### config.mk
export PLATFORM = asap7
export DESIGN_NAME = control_sequencer_flat
export DESIGN_NICKNAME = d
export VERILOG_FILES = /design/src/rtl/control_sequencer_pkg.sv /design/src/rtl/control_sequencer_if.sv /design/src/rtl/control_sequencer_reg_sel_decoder.sv /design/src/rtl/control_sequencer.sv /design/src/flat_wrapper.sv
export SDC_FILE = /design/constraint.sdc
export NUM_CORES = 1
export LEC_CHECK = 0
export CORE_ASPECT_RATIO = 1.4
export CORE_MARGIN = 1.5
export CORE_UTILIZATION = 49
export CORNER = TC
export DETAILED_ROUTE_END_ITERATION = 6
export DONT_BUFFER_PORTS = 1
export MAX_ROUTING_LAYER = M5
export PLACE_DENSITY = 0.7
export SLEW_MARGIN = 15
export SYNTH_ARGS = -nofsm -noshare
export SYNTH_HDL_FRONTEND = slang
export SYNTH_HIERARCHICAL = 1
export SYNTH_MINIMUM_KEEP_SIZE = 0
export SYNTH_SLANG_ARGS = --single-unit
### constraint.sdc
# times in ps, capacitances in fF
create_clock -name clk -period 250 [get_ports clk]
set_input_delay 0 -clock clk [delete_from_list [all_inputs] [get_ports clk]]
set_output_delay 0 -clock clk [all_outputs]
set_load 0.5 [all_outputs]
### src/rtl/control_sequencer_pkg.sv
// Shared definitions for the hardwired control sequencer: widths, opcodes,
// IR field positions, FSM state encoding and ALU one-hot bit indices.
package cpu_pkg;

    localparam int XLEN        = 32;
    localparam int NREG        = 16;
    localparam int RIDX_W      = 4;
    localparam int OP_W        = 5;
    localparam int ALU_W       = 13;
    localparam int MEM_TIMEOUT = 15;
    localparam int TMO_W       = 4;

    localparam int OP_MSB = 31;
    localparam int OP_LSB = 27;
    localparam int RA_MSB = 26;
    localparam int RA_LSB = 23;
    localparam int RB_MSB = 22;
    localparam int RB_LSB = 19;
    localparam int RC_MSB = 18;
    localparam int RC_LSB = 15;

    localparam logic [OP_W-1:0] OP_ADD  = 5'd0;
    localparam logic [OP_W-1:0] OP_SUB  = 5'd1;
    localparam logic [OP_W-1:0] OP_AND  = 5'd2;
    localparam logic [OP_W-1:0] OP_OR   = 5'd3;
    localparam logic [OP_W-1:0] OP_ROR  = 5'd4;
    localparam logic [OP_W-1:0] OP_ROL  = 5'd5;
    localparam logic [OP_W-1:0] OP_SHR  = 5'd6;
    localparam logic [OP_W-1:0] OP_SHRA = 5'd7;
    localparam logic [OP_W-1:0] OP_SHL  = 5'd8;
    localparam logic [OP_W-1:0] OP_MUL  = 5'd9;
    localparam logic [OP_W-1:0] OP_DIV  = 5'd10;
    localparam logic [OP_W-1:0] OP_NEG  = 5'd11;
    localparam logic [OP_W-1:0] OP_NOT  = 5'd12;
    localparam logic [OP_W-1:0] OP_NOP  = 5'd30;
    localparam logic [OP_W-1:0] OP_HALT = 5'd31;

    // ALU select bus is ordered SHRA at bit 0 up to AND at bit 12
    localparam int ALU_SHRA = 0;
    localparam int ALU_SHR  = 1;
    localparam int ALU_SHL  = 2;
    localparam int ALU_DIV  = 3;
    localparam int ALU_ROL  = 4;
    localparam int ALU_ROR  = 5;
    localparam int ALU_MUL  = 6;
    localparam int ALU_ADD  = 7;
    localparam int ALU_SUB  = 8;
    localparam int ALU_NOT  = 9;
    localparam int ALU_NEG  = 10;
    localparam int ALU_OR   = 11;
    localparam int ALU_AND  = 12;

    typedef enum logic [3:0] {
        S_IDLE, S_FETCH0, S_FETCH1, S_FETCH2, S_DECODE,
        S_R3A, S_R4A, S_R5A,
        S_MD3, S_MD4, S_MD5, S_MD6,
        S_U3, S_U4, S_HALT
    } state_t;

    typedef enum logic [1:0] {SEL_RA, SEL_RB, SEL_RC} reg_sel_t;

    function automatic logic [ALU_W-1:0] alu_onehot(input logic [OP_W-1:0] op);
        logic [ALU_W-1:0] r;
        r = '0;
        case (op)
            OP_ADD:  r[ALU_ADD]  = 1'b1;
            OP_SUB:  r[ALU_SUB]  = 1'b1;
            OP_AND:  r[ALU_AND]  = 1'b1;
            OP_OR:   r[ALU_OR]   = 1'b1;
            OP_ROR:  r[ALU_ROR]  = 1'b1;
            OP_ROL:  r[ALU_ROL]  = 1'b1;
            OP_SHR:  r[ALU_SHR]  = 1'b1;
            OP_SHRA: r[ALU_SHRA] = 1'b1;
            OP_SHL:  r[ALU_SHL]  = 1'b1;
            OP_MUL:  r[ALU_MUL]  = 1'b1;
            OP_DIV:  r[ALU_DIV]  = 1'b1;
            OP_NEG:  r[ALU_NEG]  = 1'b1;
            OP_NOT:  r[ALU_NOT]  = 1'b1;
            default: r = '0;
        endcase
        return r;
    endfunction

    function automatic logic [RIDX_W-1:0] field_sel(input reg_sel_t sel,
                                                    input logic [RIDX_W-1:0] ra,
                                                    input logic [RIDX_W-1:0] rb,
                                                    input logic [RIDX_W-1:0] rc);
        case (sel)
            SEL_RA:  return ra;
            SEL_RB:  return rb;
            default: return rc;
        endcase
    endfunction

endpackage

### src/rtl/control_sequencer_if.sv
// Control bus between the sequencer (master) and the register-bus datapath
// (slave): run/resume/mem_rdy/IR in, register and ALU strobes out.
interface control_sequencer_if;
    import cpu_pkg::*;

    logic            run;
    logic            resume;
    logic            mem_rdy;
    logic [XLEN-1:0] ir;
    logic [NREG-1:0] reg_in;
    logic [NREG-1:0] reg_out;
    logic [ALU_W-1:0] alu_op;
    logic pc_in, pc_out, inc_pc, ir_in, y_in, z_in, mar_in, mdr_in, mdr_out, read;
    logic hi_in, lo_in, zhi_out, zlo_out;
    logic halted;
    logic err;

    modport master (
        input  run, resume, mem_rdy, ir,
        output reg_in, reg_out, alu_op, pc_in, pc_out, inc_pc, ir_in, y_in, z_in,
               mar_in, mdr_in, mdr_out, read, hi_in, lo_in, zhi_out, zlo_out,
               halted, err
    );

    modport slave (
        output run, resume, mem_rdy, ir,
        input  reg_in, reg_out, alu_op, pc_in, pc_out, inc_pc, ir_in, y_in, z_in,
               mar_in, mdr_in, mdr_out, read, hi_in, lo_in, zhi_out, zlo_out,
               halted, err
    );
endinterface

### src/rtl/control_sequencer_reg_sel_decoder.sv
// 4-bit register index plus enable to a one-hot R0..R15 strobe vector.
module reg_sel_decoder
    import cpu_pkg::*;
(
    input  logic [RIDX_W-1:0] idx,
    input  logic              en,
    output logic [NREG-1:0]   onehot
);

    always_comb begin
        onehot = '0;
        if (en) onehot[idx] = 1'b1;
    end

endmodule

### src/rtl/control_sequencer.sv
// Hardwired Moore control unit: fetch via PC/MAR/MDR, decode IR, then step the
// T-states that strobe the register bus, ALU and Y/Z/HI/LO registers.
//
// state  | meaning
// IDLE   | waiting for run           FETCH0 | PC->MAR, PC+1->Z
// FETCH1 | Z->PC, memory read wait   FETCH2 | MDR->IR
// DECODE | dispatch on opcode        R3A..R5A | 3-register ALU op
// MD3..MD6 | MUL/DIV into HI/LO      U3,U4  | unary NEG/NOT
// HALT   | stopped until resume
module control_sequencer
    import cpu_pkg::*;
(
    input  logic                clk,
    input  logic                clr,
    control_sequencer_if.master bus
);

    state_t             state, state_nxt, end_nxt;
    logic [TMO_W-1:0]   wait_cnt;
    logic               err_q, err_set, tmo_hit;
    logic [OP_W-1:0]    op;
    logic [RIDX_W-1:0]  ra, rb, rc;
    logic               in_en, out_en;
    reg_sel_t           in_sel, out_sel;
    logic               unused_ir;

    assign op        = bus.ir[OP_MSB:OP_LSB];
    assign ra        = bus.ir[RA_MSB:RA_LSB];
    assign rb        = bus.ir[RB_MSB:RB_LSB];
    assign rc        = bus.ir[RC_MSB:RC_LSB];
    assign unused_ir = ^bus.ir[RC_LSB-1:0];
    assign end_nxt   = bus.run ? S_FETCH0 : S_IDLE;
    assign tmo_hit   = (wait_cnt == TMO_W'(MEM_TIMEOUT));
    assign bus.err   = err_q;

    always_ff @(posedge clk or negedge clr) begin
        if (!clr) begin
            state    <= S_IDLE;
            wait_cnt <= '0;
            err_q    <= 1'b0;
        end else begin
            state <= state_nxt;
            if (state == S_FETCH1 && !bus.mem_rdy && !tmo_hit) wait_cnt <= wait_cnt + 1'b1;
            else                                               wait_cnt <= '0;
            if (err_set) err_q <= 1'b1;
        end
    end

    always_comb begin
        state_nxt = state;
        err_set   = 1'b0;
        case (state)
            S_IDLE:   if (bus.run) state_nxt = S_FETCH0;
            S_FETCH0: state_nxt = S_FETCH1;
            S_FETCH1: begin
                // a late mem_rdy on the timeout cycle still completes the fetch
                if (bus.mem_rdy) state_nxt = S_FETCH2;
                else if (tmo_hit) begin
                    state_nxt = S_HALT;
                    err_set   = 1'b1;
                end
            end
            S_FETCH2: state_nxt = S_DECODE;
            S_DECODE: begin
                case (op)
                    OP_ADD, OP_SUB, OP_AND, OP_OR, OP_ROR, OP_ROL, OP_SHR,
                    OP_SHRA, OP_SHL: state_nxt = S_R3A;
                    OP_MUL, OP_DIV:  state_nxt = S_MD3;
                    OP_NEG, OP_NOT:  state_nxt = S_U3;
                    OP_NOP:          state_nxt = end_nxt;
                    OP_HALT:         state_nxt = S_HALT;
                    default: begin
                        state_nxt = S_HALT;
                        err_set   = 1'b1;
                    end
                endcase
            end
            S_R3A:  state_nxt = S_R4A;
            S_R4A:  state_nxt = S_R5A;
            S_R5A:  state_nxt = end_nxt;
            S_MD3:  state_nxt = S_MD4;
            S_MD4:  state_nxt = S_MD5;
            S_MD5:  state_nxt = S_MD6;
            S_MD6:  state_nxt = end_nxt;
            S_U3:   state_nxt = S_U4;
            S_U4:   state_nxt = end_nxt;
            S_HALT: if (bus.resume) state_nxt = S_FETCH0;
            default: state_nxt = S_IDLE;
        endcase
    end

    always_comb begin
        in_en       = 1'b0;
        out_en      = 1'b0;
        in_sel      = SEL_RA;
        out_sel     = SEL_RA;
        bus.alu_op  = '0;
        bus.pc_in   = 1'b0;
        bus.pc_out  = 1'b0;
        bus.inc_pc  = 1'b0;
        bus.ir_in   = 1'b0;
        bus.y_in    = 1'b0;
        bus.z_in    = 1'b0;
        bus.mar_in  = 1'b0;
        bus.mdr_in  = 1'b0;
        bus.mdr_out = 1'b0;
        bus.read    = 1'b0;
        bus.hi_in   = 1'b0;
        bus.lo_in   = 1'b0;
        bus.zhi_out = 1'b0;
        bus.zlo_out = 1'b0;
        bus.halted  = 1'b0;
        case (state)
            S_FETCH0: begin
                bus.pc_out = 1'b1;
                bus.mar_in = 1'b1;
                bus.inc_pc = 1'b1;
                bus.z_in   = 1'b1;
            end
            S_FETCH1: begin
                bus.zlo_out = 1'b1;
                bus.pc_in   = 1'b1;
                bus.read    = 1'b1;
                bus.mdr_in  = 1'b1;
            end
            S_FETCH2: begin
                bus.mdr_out = 1'b1;
                bus.ir_in   = 1'b1;
            end
            S_R3A: begin
                out_en   = 1'b1;
                out_sel  = SEL_RB;
                bus.y_in = 1'b1;
            end
            S_R4A: begin
                out_en     = 1'b1;
                out_sel    = SEL_RC;
                bus.alu_op = alu_onehot(op);
                bus.z_in   = 1'b1;
            end
            S_R5A, S_U4: begin
                bus.zlo_out = 1'b1;
                in_en       = 1'b1;
            end
            S_MD3: begin
                out_en   = 1'b1;
                bus.y_in = 1'b1;
            end
            S_MD4, S_U3: begin
                out_en     = 1'b1;
                out_sel    = SEL_RB;
                bus.alu_op = alu_onehot(op);
                bus.z_in   = 1'b1;
            end
            S_MD5: begin
                bus.zlo_out = 1'b1;
                bus.lo_in   = 1'b1;
            end
            S_MD6: begin
                bus.zhi_out = 1'b1;
                bus.hi_in   = 1'b1;
            end
            S_HALT:  bus.halted = 1'b1;
            default: ;
        endcase
    end

    reg_sel_decoder u_reg_in_dec (
        .idx    (field_sel(in_sel, ra, rb, rc)),
        .en     (in_en),
        .onehot (bus.reg_in)
    );

    reg_sel_decoder u_reg_out_dec (
        .idx    (field_sel(out_sel, ra, rb, rc)),
        .en     (out_en),
        .onehot (bus.reg_out)
    );

endmodule

### src/flat_wrapper.sv
// flat-port wrapper written by rule: the top's interface ports become plain ports
module control_sequencer_flat import cpu_pkg::*;
  (clk, clr, bus_run, bus_resume, bus_mem_rdy, bus_ir, bus_reg_in, bus_reg_out, bus_alu_op, bus_pc_in, bus_pc_out, bus_inc_pc, bus_ir_in, bus_y_in, bus_z_in, bus_mar_in, bus_mdr_in, bus_mdr_out, bus_read, bus_hi_in, bus_lo_in, bus_zhi_out, bus_zlo_out, bus_halted, bus_err);
  control_sequencer_if bus_i ();
  input  logic clk;
  input  logic clr;
  input wire logic [$bits(bus_i.run)-1:0] bus_run;
  input wire logic [$bits(bus_i.resume)-1:0] bus_resume;
  input wire logic [$bits(bus_i.mem_rdy)-1:0] bus_mem_rdy;
  input wire logic [$bits(bus_i.ir)-1:0] bus_ir;
  output wire logic [$bits(bus_i.reg_in)-1:0] bus_reg_in;
  output wire logic [$bits(bus_i.reg_out)-1:0] bus_reg_out;
  output wire logic [$bits(bus_i.alu_op)-1:0] bus_alu_op;
  output wire logic [$bits(bus_i.pc_in)-1:0] bus_pc_in;
  output wire logic [$bits(bus_i.pc_out)-1:0] bus_pc_out;
  output wire logic [$bits(bus_i.inc_pc)-1:0] bus_inc_pc;
  output wire logic [$bits(bus_i.ir_in)-1:0] bus_ir_in;
  output wire logic [$bits(bus_i.y_in)-1:0] bus_y_in;
  output wire logic [$bits(bus_i.z_in)-1:0] bus_z_in;
  output wire logic [$bits(bus_i.mar_in)-1:0] bus_mar_in;
  output wire logic [$bits(bus_i.mdr_in)-1:0] bus_mdr_in;
  output wire logic [$bits(bus_i.mdr_out)-1:0] bus_mdr_out;
  output wire logic [$bits(bus_i.read)-1:0] bus_read;
  output wire logic [$bits(bus_i.hi_in)-1:0] bus_hi_in;
  output wire logic [$bits(bus_i.lo_in)-1:0] bus_lo_in;
  output wire logic [$bits(bus_i.zhi_out)-1:0] bus_zhi_out;
  output wire logic [$bits(bus_i.zlo_out)-1:0] bus_zlo_out;
  output wire logic [$bits(bus_i.halted)-1:0] bus_halted;
  output wire logic [$bits(bus_i.err)-1:0] bus_err;
  assign bus_i.run = bus_run;
  assign bus_i.resume = bus_resume;
  assign bus_i.mem_rdy = bus_mem_rdy;
  assign bus_i.ir = bus_ir;
  assign bus_reg_in = bus_i.reg_in;
  assign bus_reg_out = bus_i.reg_out;
  assign bus_alu_op = bus_i.alu_op;
  assign bus_pc_in = bus_i.pc_in;
  assign bus_pc_out = bus_i.pc_out;
  assign bus_inc_pc = bus_i.inc_pc;
  assign bus_ir_in = bus_i.ir_in;
  assign bus_y_in = bus_i.y_in;
  assign bus_z_in = bus_i.z_in;
  assign bus_mar_in = bus_i.mar_in;
  assign bus_mdr_in = bus_i.mdr_in;
  assign bus_mdr_out = bus_i.mdr_out;
  assign bus_read = bus_i.read;
  assign bus_hi_in = bus_i.hi_in;
  assign bus_lo_in = bus_i.lo_in;
  assign bus_zhi_out = bus_i.zhi_out;
  assign bus_zlo_out = bus_i.zlo_out;
  assign bus_halted = bus_i.halted;
  assign bus_err = bus_i.err;
  control_sequencer u_core (.clk(clk), .clr(clr), .bus(bus_i));
endmodule
==> results by group, run 1 <==
Global routing
  – Vias in the first global route: 1938
  – Gr ovfl total: 0
  – Tot GR Track Use: 9.332%
  – Grt M2 use: 14.39%
  – First-pass GRT wire length: 945 um
  – Largest net degree at the start of global routing: 15
  – M4 Usage GRT: 2.217%
  – GRT Max-Usage Layer: M3
  – M3 usage: 15.72%

Floorplan
  – Core Footprint: 44.40 um^2
  – Row Count: 29
  – Die ar.: 96.34 um^2
  – Initial core utilization: 50.84%
  – Die Width: 8.735 um
  – Die span in y: 11.03 um
  – IO Count: 98

Drt
  – Final wirelength: 616 um
  – DRC: 0
  – TritonRoute pass-1 iters: 4
  – WL/cell: 2.095 um
  – Iteration-0 DRC Markers: 42
  – Antenna Nets Post-Route: 0
  – Vias per cell: 7.187
  – Via Count: 2113

Synthesis
  – Register bit total from synthesis: 9
  – Post-synth cell types: 39
  – Synthesized area per cell: 0.1117 um^2
  – Post-synth top flop: DFFASRHQNx1
  – Cells after Synth: 202
  – Sequential area share after synthesis: 15.12%
  – Asr flop ratio synth: 100.0%
  – Synth Cell Area: 22.57 um^2
  – Yosys warning count: 35

Critical path
  – Slowest stage delay, CP: 62 ps
  – CP startpoint kind: register
  – Critical path's most frequent cell: OA21x2
  – Reg-to-reg critical path endpoint: u_core/state[2]$_DFFE_PN0P_
  – Reg2Reg Depth: 8
  – CP Cell Sequence: BUFx6f -> NOR2x2 -> OA21x2 -> OA21x2 -> NOR2x1 -> AO21x2 -> INVx3 -> AND5x1
  – CP max FO: 8
  – Worst R2R Setup Slack: -12 ps
  – Reg2reg start: u_core/state[2]$_DFFE_PN0P_
  – CP arrival: 309 ps
  – Worst setup EP type: primary output
  – Slowest-stage cell, CP: DFFASRHQNx1
  – WP data required: 250 ps
  – Crit Path Class: register to primary output

Placed design
  – Placed cell area: 25.31 um^2
  – Dpl ws: -24.13 ps
  – Final Wtd Congestion: 0.5720
  – # port buffers: 0
  – Post-DP HPWL: 486.4 um

STA
  – Setup violations, final: 49
  – Clock Skews: 2.318 ps
  – Max Slew Vio Count: 0
  – Worst-margin pin slew: 47.74 ps
  – Worst hold margin: 3.874 ps
  – Post-layout worst setup margin: -58.53 ps
  – Period utilisation layout: 123.4%
  – Min Tclk post-route: 308.5 ps
  – Peak Freq: 3.241 GHz
  – Final hold viol count: 0
  – Slew margin rel.: 85.08%
  – RSZ-0062 raised after global routing: true

Clock tree
  – Clk slew on worst S/H paths: 18 ps
  – Clock Latency Late Sink: 38 ps
  – CTS tree: built
  – CTS sink count: 9
  – Clk buf depth: 2
  – Root Driver: BUFx2
  – H-tree lvl count: 1
  – CTS Buf Count: 3

Power
  – PD cells: 21010 nW/um^2
  – Pleak: 25.68 nW
  – IR Drop Worst-Case VDD: 15.03 mV
  – Overall power: 0.6309 mW

Finish
  – # diodes: 0
  – Area delta synth->final: 33.07%
  – Layout cell share with drive strength beyond 1: 52.12%
  – Post-route cell area: 30.03 um^2
  – Post-layout util: 67.65%
  – Nets: 274
  – Most frequent cells in the layout: 23 x BUFx3, 23 x AND3x1, 13 x BUFx6f, 12 x BUFx2, 12 x INVx1

Hold path
  – Hold Startpoint: bus_ir[28]
  – End of the worst hold path: u_core/state[0]$_DFFE_PN0P_
  – Hold crit path type: input port to register
  – Hold depth: 3

Job
  – Max_cap viols: 0

Status
  – Outcome: finished with violations
  – Failing checks: negative setup slack
-- what timing repair did --
action                                 in CTS  in global routing
gates resized for setup                    20                 17
pin swaps                                  17                 22
gates cloned                                1                  0
hold buffers                                8                  0
setup buffers                               3                  5
endpoints found under the hold margin      12                  0
setup endpoints to repair                  48                 50
-- cells by family (layout without fill, tap and decap cells) --
| group | Yosys count | count (layout) | share of synthesized area [%] |
|---|---|---|---|
| AO/OA/AOI/OAI | 36 | 36 | 17.89 |
| XOR/XNOR | 3 | 3 | 2.196 |
| adder cells (fa/ha/maj) | 1 | 1 | 0.5814 |
| buffers and inverters | 47 | 73 | 16.60 |
| flip-flops | 9 | 9 | 15.12 |
| other | 1 | 9 | 0.1938 |
| AND/OR/NAND/NOR | 105 | 105 | 47.42 |
-- stage by stage --
step	cells	TNS (ps)
global route	294	-2106
CTS	289	-1481
finish	294	-1607
global placement	274	-246.0
floorplan	210	-338.8
detailed placement	274	-318.8
-- worst max-delay path, delay by kind of cell, from the launching register on --
family	cells	cell delay, ps
flip-flops	1	62
AO/OA/AOI/OAI	3	86
buffers and inverters	2	44
AND/OR/NAND/NOR	3	75
-- state kept, by name, indices dropped and copies added, names as in the netlist --
register	flops
u_core/bus.err	1
u_core/state	4
u_core/wait_cnt	4
-- routing by layer --
layer | up-vias | routed length [um]
M7 | - | 0
M1 | 807 | -
M6 | 0 | 0
M5 | 0 | 32
M3 | 149 | 318
M2 | 1114 | 208
M4 | 43 | 57
-- where the power goes --
group          total, mW  internal, mW  switching, mW
registers         0.0610        0.0528        0.00818
clock network     0.0305        0.0162         0.0144
logic              0.539         0.274          0.265
total              0.631         0.343          0.288
-- cell usage after synthesis (5+ instances only) --
library cell / instances / area [um^2]
AND3x1: 24 / 2.100
AND5x1: 20 / 2.333
AND2x2: 14 / 1.225
INVx1: 13 / 0.5686
AO21x1: 12 / 1.050
BUFx2: 11 / 0.8019
AND4x1: 9 / 0.9185
BUFx6f: 9 / 1.312
DFFASRHQNx1: 9 / 3.412
OA21x2: 9 / 0.9185
AND4x2: 7 / 0.8165
NOR2x1: 7 / 0.6124
INVx2: 5 / 0.2916
-- how the worst max path moves through the flow --
stage	endpoint	cells after the start	from
global placement	bus_reg_out[0]	7	u_core/state[2]$_DFFE_PN0P_
finish	bus_reg_out[8]	8	u_core/state[3]$_DFFE_PN0P_
detailed placement	bus_reg_out[2]	7	u_core/state[2]$_DFFE_PN0P_
global route	bus_reg_out[0]	7	u_core/state[3]$_DFFE_PN0P_
floorplan	bus_reg_out[0]	9	u_core/state[2]$_DFFE_PN0P_
CTS	bus_reg_out[0]	7	u_core/state[2]$_DFFE_PN0P_
-- cell type report --
type	instances	area (um^2)
multi-input combinational	145	18.05
timing repair buffer	46	4.870
sequential	9	3.412
inverter	23	1.327
fill	218	14.36
tap	58	1.691
tie	9	0.3937
clock buffer	4	0.2916
Note: power is estimated with default switching activity, not from simulation.
==> inputs of run 2 (changes only) <==
--- a/config.mk
+++ b/config.mk
@@ -12,10 +12,11 @@
 export DETAILED_ROUTE_END_ITERATION = 6
 export DONT_BUFFER_PORTS = 1
 export MAX_ROUTING_LAYER = M5
-export PLACE_DENSITY = 0.7
+export PLACE_DENSITY = 0.67
 export SLEW_MARGIN = 15
 export SYNTH_ARGS = -nofsm -noshare
 export SYNTH_HDL_FRONTEND = slang
 export SYNTH_HIERARCHICAL = 1
 export SYNTH_MINIMUM_KEEP_SIZE = 0
 export SYNTH_SLANG_ARGS = --single-unit
+export TNS_END_PERCENT = 1
==> constraint.sdc (replaced) <==
# times in ps, capacitances in fF
create_clock -name clk -period 385 [get_ports clk]
set_input_delay 0 -clock clk [delete_from_list [all_inputs] [get_ports clk]]
set_output_delay 0 -clock clk [all_outputs]
set_load 0.5 [all_outputs]
==> results by group, run 2 (same netlist as run 1, synthesis figures left out) <==
STA
  – Worst hold margin: 4.027 ps (+0.1530 ps)
  – Clock Skews: 2.165 ps (-0.1529 ps)
  – Min Tclk post-route: 363.6 ps
  – Setup violations, final: 0 (-100%)
  – Period utilisation layout: 94.43%
  – Final hold viol count: 0 (unchanged)
  – Slew margin rel.: 71.80% (-13 points)
  – Worst-margin pin slew: 90.26 ps (+42.52 ps)
  – Max Slew Vio Count: 0 (unchanged)
  – Peak Freq: 2.751 GHz
  – Final setup TNS: 0 ps (+1607 ps)
  – RSZ-0062 raised after global routing: false

Floorplan
  – Row Count: 29 (unchanged)
  – Initial core utilization: 50.84% (unchanged)
  – Die Width: 8.735 um (unchanged)
  – Core Footprint: 44.40 um^2 (unchanged)
  – Die ar.: 96.34 um^2 (unchanged)
  – IO Count: 98 (unchanged)
  – Die span in y: 11.03 um (unchanged)

Global routing
  – Largest net degree at the start of global routing: 15 (unchanged)
  – Tot GR Track Use: 8.441% (-0.89 points)
  – Gr ovfl total: 0 (unchanged)
  – Vias in the first global route: 1727 (-11%)
  – First-pass GRT wire length: 855 um (-9.5%)

Placed design
  – Post-DP HPWL: 461.2 um (-5.2%)
  – Final Wtd Congestion: 0.5789 (+1.2%)
  – # port buffers: 0 (unchanged)

Clock tree
  – CTS Buf Count: 3 (unchanged)
  – # Post-CTS Setup Buffers: 0 (-3)
  – Clock Latency Late Sink: 38 ps (about the same)
  – H-tree lvl count: 1 (unchanged)
  – Clk slew on worst S/H paths: 17 ps (about the same)
  – CTS tree: built
  – Post-CTS sizing: 0 (-100%)
  – Clk buf depth: 2 (unchanged)
  – CTS sink count: 9 (unchanged)
  – Root Driver: BUFx2

Job
  – Max_cap viols: 0 (unchanged)

Critical path
  – Critical Path Source: u_core/state[3]$_DFFE_PN0P_
  – Critical path's most frequent cell: OA21x2
  – CP Depth: 7 (-1)
  – Crit Path Class: register to primary output
  – CP max FO: 10 (+2)
  – Reg2Reg Depth: 5 (-3)
  – Reg2reg start: u_core/state[0]$_DFFE_PN0P_
  – WP data required: 385 ps (+135 ps)
  – CP arrival: 364 ps (+55 ps)
  – Slowest stage delay, CP: 86 ps (+24 ps)
  – Slowest-stage cell, CP: DFFASRHQNx1
  – Worst setup EP type: primary output
  – CP startpoint kind: register
  – Buf/Inv on CP: 0 (-2)
  – CP Cell Sequence: NOR2x1 -> OA21x2 -> OA21x2 -> AO22x1 -> AO21x1 -> NOR2x2 -> AND4x2
  – Critical path's top delay family: compound AO/OA/AOI/OAI gates

Drt
  – Final wirelength: 562 um (-8.8%)
  – Antenna Nets Post-Route: 0 (unchanged)
  – M4 WL: 68 um (+19%)
  – M3 WL post-DR: 288 um (-9.4%)
  – DRC: 0 (unchanged)
  – TritonRoute pass-1 iters: 5 (+1)
  – WL/cell: 2.153 um (+2.8%)
  – Vias per cell: 7.352 (+2.3%)
  – Iteration-0 DRC Markers: 42 (unchanged)
  – Via Count: 1919 (-9.2%)
  – M2 WL: 180 um (-13%)

Status
  – Outcome: finished, final reports clean

Power
  – Pleak: 16.92 nW (-34%)
  – IR Drop Worst-Case VDD: 8.081 mV (-46%)
  – PD cells: 12820 nW/um^2 (-39%)
  – Overall power: 0.3003 mW (-52%)

Finish
  – Layout cell share with drive strength beyond 1: 34.48% (-18 points)
  – Most common library cell in the layout ignoring fill and taps: AND3x1
  – Nets: 241 (-12%)
  – Area delta synth->final: 3.746%
  – Fillers: 263 (+21%)
  – Most frequent cells in the layout: 24 x AND3x1, 20 x AND5x1, 14 x AND2x2, 13 x BUFx2, 13 x INVx1
  – # diodes: 0 (unchanged)

Hold path
  – Hold crit path type: input port to asynchronous set/reset pin
-- run 2: worst reg2reg max path, delay by kind of cell (launching register included) --
| family | cells | stage delay [ps] |
|---|---|---|
| buffers and inverters | 1 | 44 |
| DFF | 1 | 94 |
| AOI/OAI and AO/OA | 2 | 46 |
| and+or+nand+nor | 2 | 84 |
-- run 2: final timing paths --
check | end | slack (ps)
setup / recovery | bus_reg_out[0] | 21
hold / removal | u_core/state[1]$_DFFE_PN0P_ | 4
setup reg to reg | u_core/state[1]$_DFFE_PN0P_ | 101
hold reg to reg | u_core/wait_cnt[3]$_DFF_PN0_ | 71
max in group asynchronous | u_core/bus.err$_DFFE_PN0P_ | 366
min in group clk | u_core/state[0]$_DFFE_PN0P_ | 4
-- run 2: layout make-up --
class	count	area [um^2]	area share, %
Sequential cell	9	3.412	14.57
Multi-Input combinational cell	145	15.37	65.63
Timing Repair Buffer	13	1.006	4.296
Clock buffer	4	0.2916	1.245
Tie cell	9	0.3937	1.681
Tap cell	58	1.691	7.223
Inverter	23	1.254	5.355
-- run 2: power breakdown --
part | leakage, nW | internal [mW] | switching [mW] | total (mW)
Clock | 0.273 | 0.0105 | 0.00910 | 0.0196
Sequential | 1.44 | 0.0344 | 0.0145 | 0.0489
Combinational | 15.2 | 0.0982 | 0.134 | 0.232
-- run 2: per-layer routing --
layer / vias to the layer above / global-route usage, % / part of all wire (%)
M7: - / - / 0
M4: 39 / 3.639 / 12
M5: 0 / 1.298 / 4.3
M2: 986 / 12.08 / 32
M1: 743 / - / -
M6: 0 / - / 0
M3: 151 / 14.32 / 51
-- run 2: per-stage QoR --
step	instance area [um^2]	utilization (%)	std cells	setup WS, ps
after CTS	23.42	52.74	261	24.45
after global routing	23.42	52.74	261	9.515
after detailed placement	22.47	50.61	248	69.04
after floorplan	22.92	-	210	89.54
final	23.42	52.74	261	21.45
after global placement	22.47	50.61	248	73.52
-- run 2: repair_timing --
item,4_1_cts,5_1_grt
endpoints found under the setup margin,0,0
hold endpoints to repair,14,0
hold buffers,9,0
==> inputs of run 3 (changes only) <==
--- a/config.mk
+++ b/config.mk
@@ -6,7 +6,7 @@
 export NUM_CORES = 1
 export LEC_CHECK = 0
 export CORE_ASPECT_RATIO = 1.4
-export CORE_MARGIN = 1.5
+export CORE_MARGIN = 1
 export CORE_UTILIZATION = 49
 export CORNER = TC
 export DETAILED_ROUTE_END_ITERATION = 6
==> results by group, run 3 (same netlist as run 1, synthesis figures left out) <==
Drt
  – DRC: 0 (unchanged)
  – Final wirelength: 528 um (-6.0%)
  – Vias per cell: 7.562 (+2.8%)
  – Via Count: 1966 (+2.4%)
  – Iteration-0 DRC Markers: 37 (-12%)
  – WL/cell: 2.031 um (-5.7%)
  – TritonRoute pass-1 iters: 3 (-2)
  – Antenna Nets Post-Route: 0 (unchanged)
  – M4 WL: 58 um (-15%)
  – M3 WL post-DR: 277 um (-3.8%)
  – M2 WL: 162 um (-10%)

Floorplan
  – Row Count: 29 (unchanged)
  – Core Footprint: 44.40 um^2 (unchanged)
  – IO Count: 98 (unchanged)
  – Die Width: 7.735 um (-11%)
  – Die ar.: 77.57 um^2 (-19%)
  – Die span in y: 10.03 um (-9.1%)
  – Initial core utilization: 50.84% (unchanged)

Critical path
  – CP arrival: 367 ps (+3 ps)
  – Reg2reg start: u_core/state[3]$_DFFE_PN0P_
  – Critical path's top delay family: compound AO/OA/AOI/OAI gates
  – Slowest-stage cell, CP: DFFASRHQNx1
  – WP data required: 385 ps (about the same)
  – Buf/Inv on CP: 1 (+1)
  – CP Cell Sequence: BUFx3 -> XOR2x2 -> OA21x2 -> AO22x1 -> AO21x1 -> NOR2x2 -> AND4x2
  – CP max FO: 10 (unchanged)
  – Crit Path Class: register to primary output
  – Worst setup EP type: primary output
  – CP startpoint kind: register
  – Reg-to-reg critical path endpoint: u_core/state[2]$_DFFE_PN0P_
  – Reg2Reg Depth: 6 (+1)
  – Worst R2R Setup Slack: 99 ps (-2 ps)
  – Slowest stage delay, CP: 88 ps (+2 ps)
  – Critical Path Source: u_core/state[3]$_DFFE_PN0P_

STA
  – RSZ-0062 raised after global routing: false
  – Worst hold margin: 0.1323 ps (-3.895 ps)
  – Min Tclk post-route: 366.7 ps (+3.115 ps)
  – Clock Skews: 2.225 ps (+0.06005 ps)
  – Period utilisation layout: 95.24% (+0.81 points)
  – Setup violations, final: 0 (unchanged)
  – Final setup TNS: 0 ps (unchanged)
  – Worst-margin pin slew: 92.30 ps (+2.044 ps)
  – Peak Freq: 2.727 GHz (-0.85%)
  – Post-layout worst setup margin: 18.33 ps (-3.115 ps)
  – Max Slew Vio Count: 0 (unchanged)
  – Slew margin rel.: 71.16% (-0.64 points)
  – Final hold viol count: 0 (unchanged)

Finish
  – Non-filler cells, final: 260 (-0.38%)
  – # diodes: 0 (unchanged)
  – Post-layout util: 52.58% (-0.16 points)
  – Most frequent cells in the layout: 24 x AND3x1, 20 x AND5x1, 14 x AND2x2, 13 x INVx1
  – Most common library cell in the layout ignoring fill and taps: AND3x1
  – Nets: 240 (-0.41%)
  – Area delta synth->final: 3.423%
  – Layout cell share with drive strength beyond 1: 34.16% (-0.32 points)

Power
  – IR Drop Worst-Case VDD: 7.321 mV (-9.4%)
  – Pleak: 16.80 nW (-0.74%)
  – PD cells: 12840 nW/um^2 (about the same)

Hold path
  – Hold crit path type: input port to register
  – End of the worst hold path: u_core/wait_cnt[2]$_DFF_PN0_
  – Hold Startpoint: bus_mem_rdy
  – Hold depth: 3

Clock tree
  – CTS tree: built
  – Hold-fix buffers, CTS: 7 (-2)
  – Clock Latency Late Sink: 38 ps (about the same)
  – # Post-CTS Setup Buffers: 0 (unchanged)
  – Post-CTS sizing: 0 (unchanged)
  – CTS sink count: 9 (unchanged)
  – Clk buf depth: 2 (unchanged)
  – H-tree lvl count: 1 (unchanged)
  – Clk slew on worst S/H paths: 17 ps (about the same)
  – Root Driver: BUFx2
  – CTS Buf Count: 3 (unchanged)

Placed design
  – # port buffers: 0 (unchanged)
  – Post-DP HPWL: 431.7 um (-6.4%)
  – Final Wtd Congestion: 0.5606 (-3.2%)
  – Inst Count DP: 248 (unchanged)
  – Dpl ws: 63.41 ps (-5.627 ps)

Global routing
  – Tot GR Track Use: 9.740% (+1.3 points)
  – Vias in the first global route: 1723 (-0.23%)
  – Gr ovfl total: 0 (unchanged)
  – Largest net degree at the start of global routing: 17 (+2)
  – First-pass GRT wire length: 786 um (-8.1%)

Status
  – Outcome: finished, final reports clean

Job
  – Max_cap viols: 0 (unchanged)
-- run 3: changes by cell type in the layout (fill, tap and decap cells not counted) --
| cell | before | now |
|---|---|---|
| BUFx2 | 13 | 12 |
-- run 3: metal layers --
layer | GRT usage, % | part of all wire (%) | vias up
M1 | - | - | 740
M2 | 14.06 | 31 | 1047
M3 | 17.31 | 52 | 138
M4 | 3.073 | 11 | 41
M5 | 1.451 | 5.7 | 0
M6 | - | 0 | 0
M7 | - | 0 | -
-- run 3: stage by stage --
stage / total power [mW] / cell area, um^2
floorplan: 0.2935 / 22.92
global placement: 0.2723 / 22.47
detailed placement: 0.2772 / 22.47
CTS: 0.2982 / 23.27
global route: 0.3115 / 23.34
finish: 0.2996 / 23.34
-- run 3: where the power goes --
part,leakage (nW),switching [mW],internal [mW]
sequential,1.44,0.0110,0.0344
clock,0.273,0.00885,0.0105
combinational,15.1,0.137,0.0981
total,16.8,0.157,0.143
-- run 3: worst max-delay path by stage --
stage | to | slack [ps] | cells after the start
final | bus_reg_out[2] | 18 | 7
after global routing | bus_reg_out[2] | 9 | 7
after CTS | bus_reg_out[2] | 21 | 7
after detailed placement | bus_reg_out[2] | 63 | 7
after global placement | bus_reg_out[2] | 70 | 7
after floorplan | bus_reg_out[10] | 90 | 8
-- run 3: area by class of cell --
class | instances | area, um^2
Sequential cell | 9 | 3.412
Clock buffer | 4 | 0.2916
Multi-Input combinational cell | 145 | 15.37
Tap cell | 58 | 1.691
Timing Repair Buffer | 12 | 0.9331
Tie cell | 9 | 0.3937
Fill cell | 253 | 21.05
Inverter | 23 | 1.254
-- run 3: worst reg2reg max path, stage delays in order, from the launching register on --
cell and delay [ps]:
DFFASRHQNx1 88, BUFx3 39, AND2x4 25, AND4x2 50, AOI22x1 19, AND3x1 21
OR4x1 40
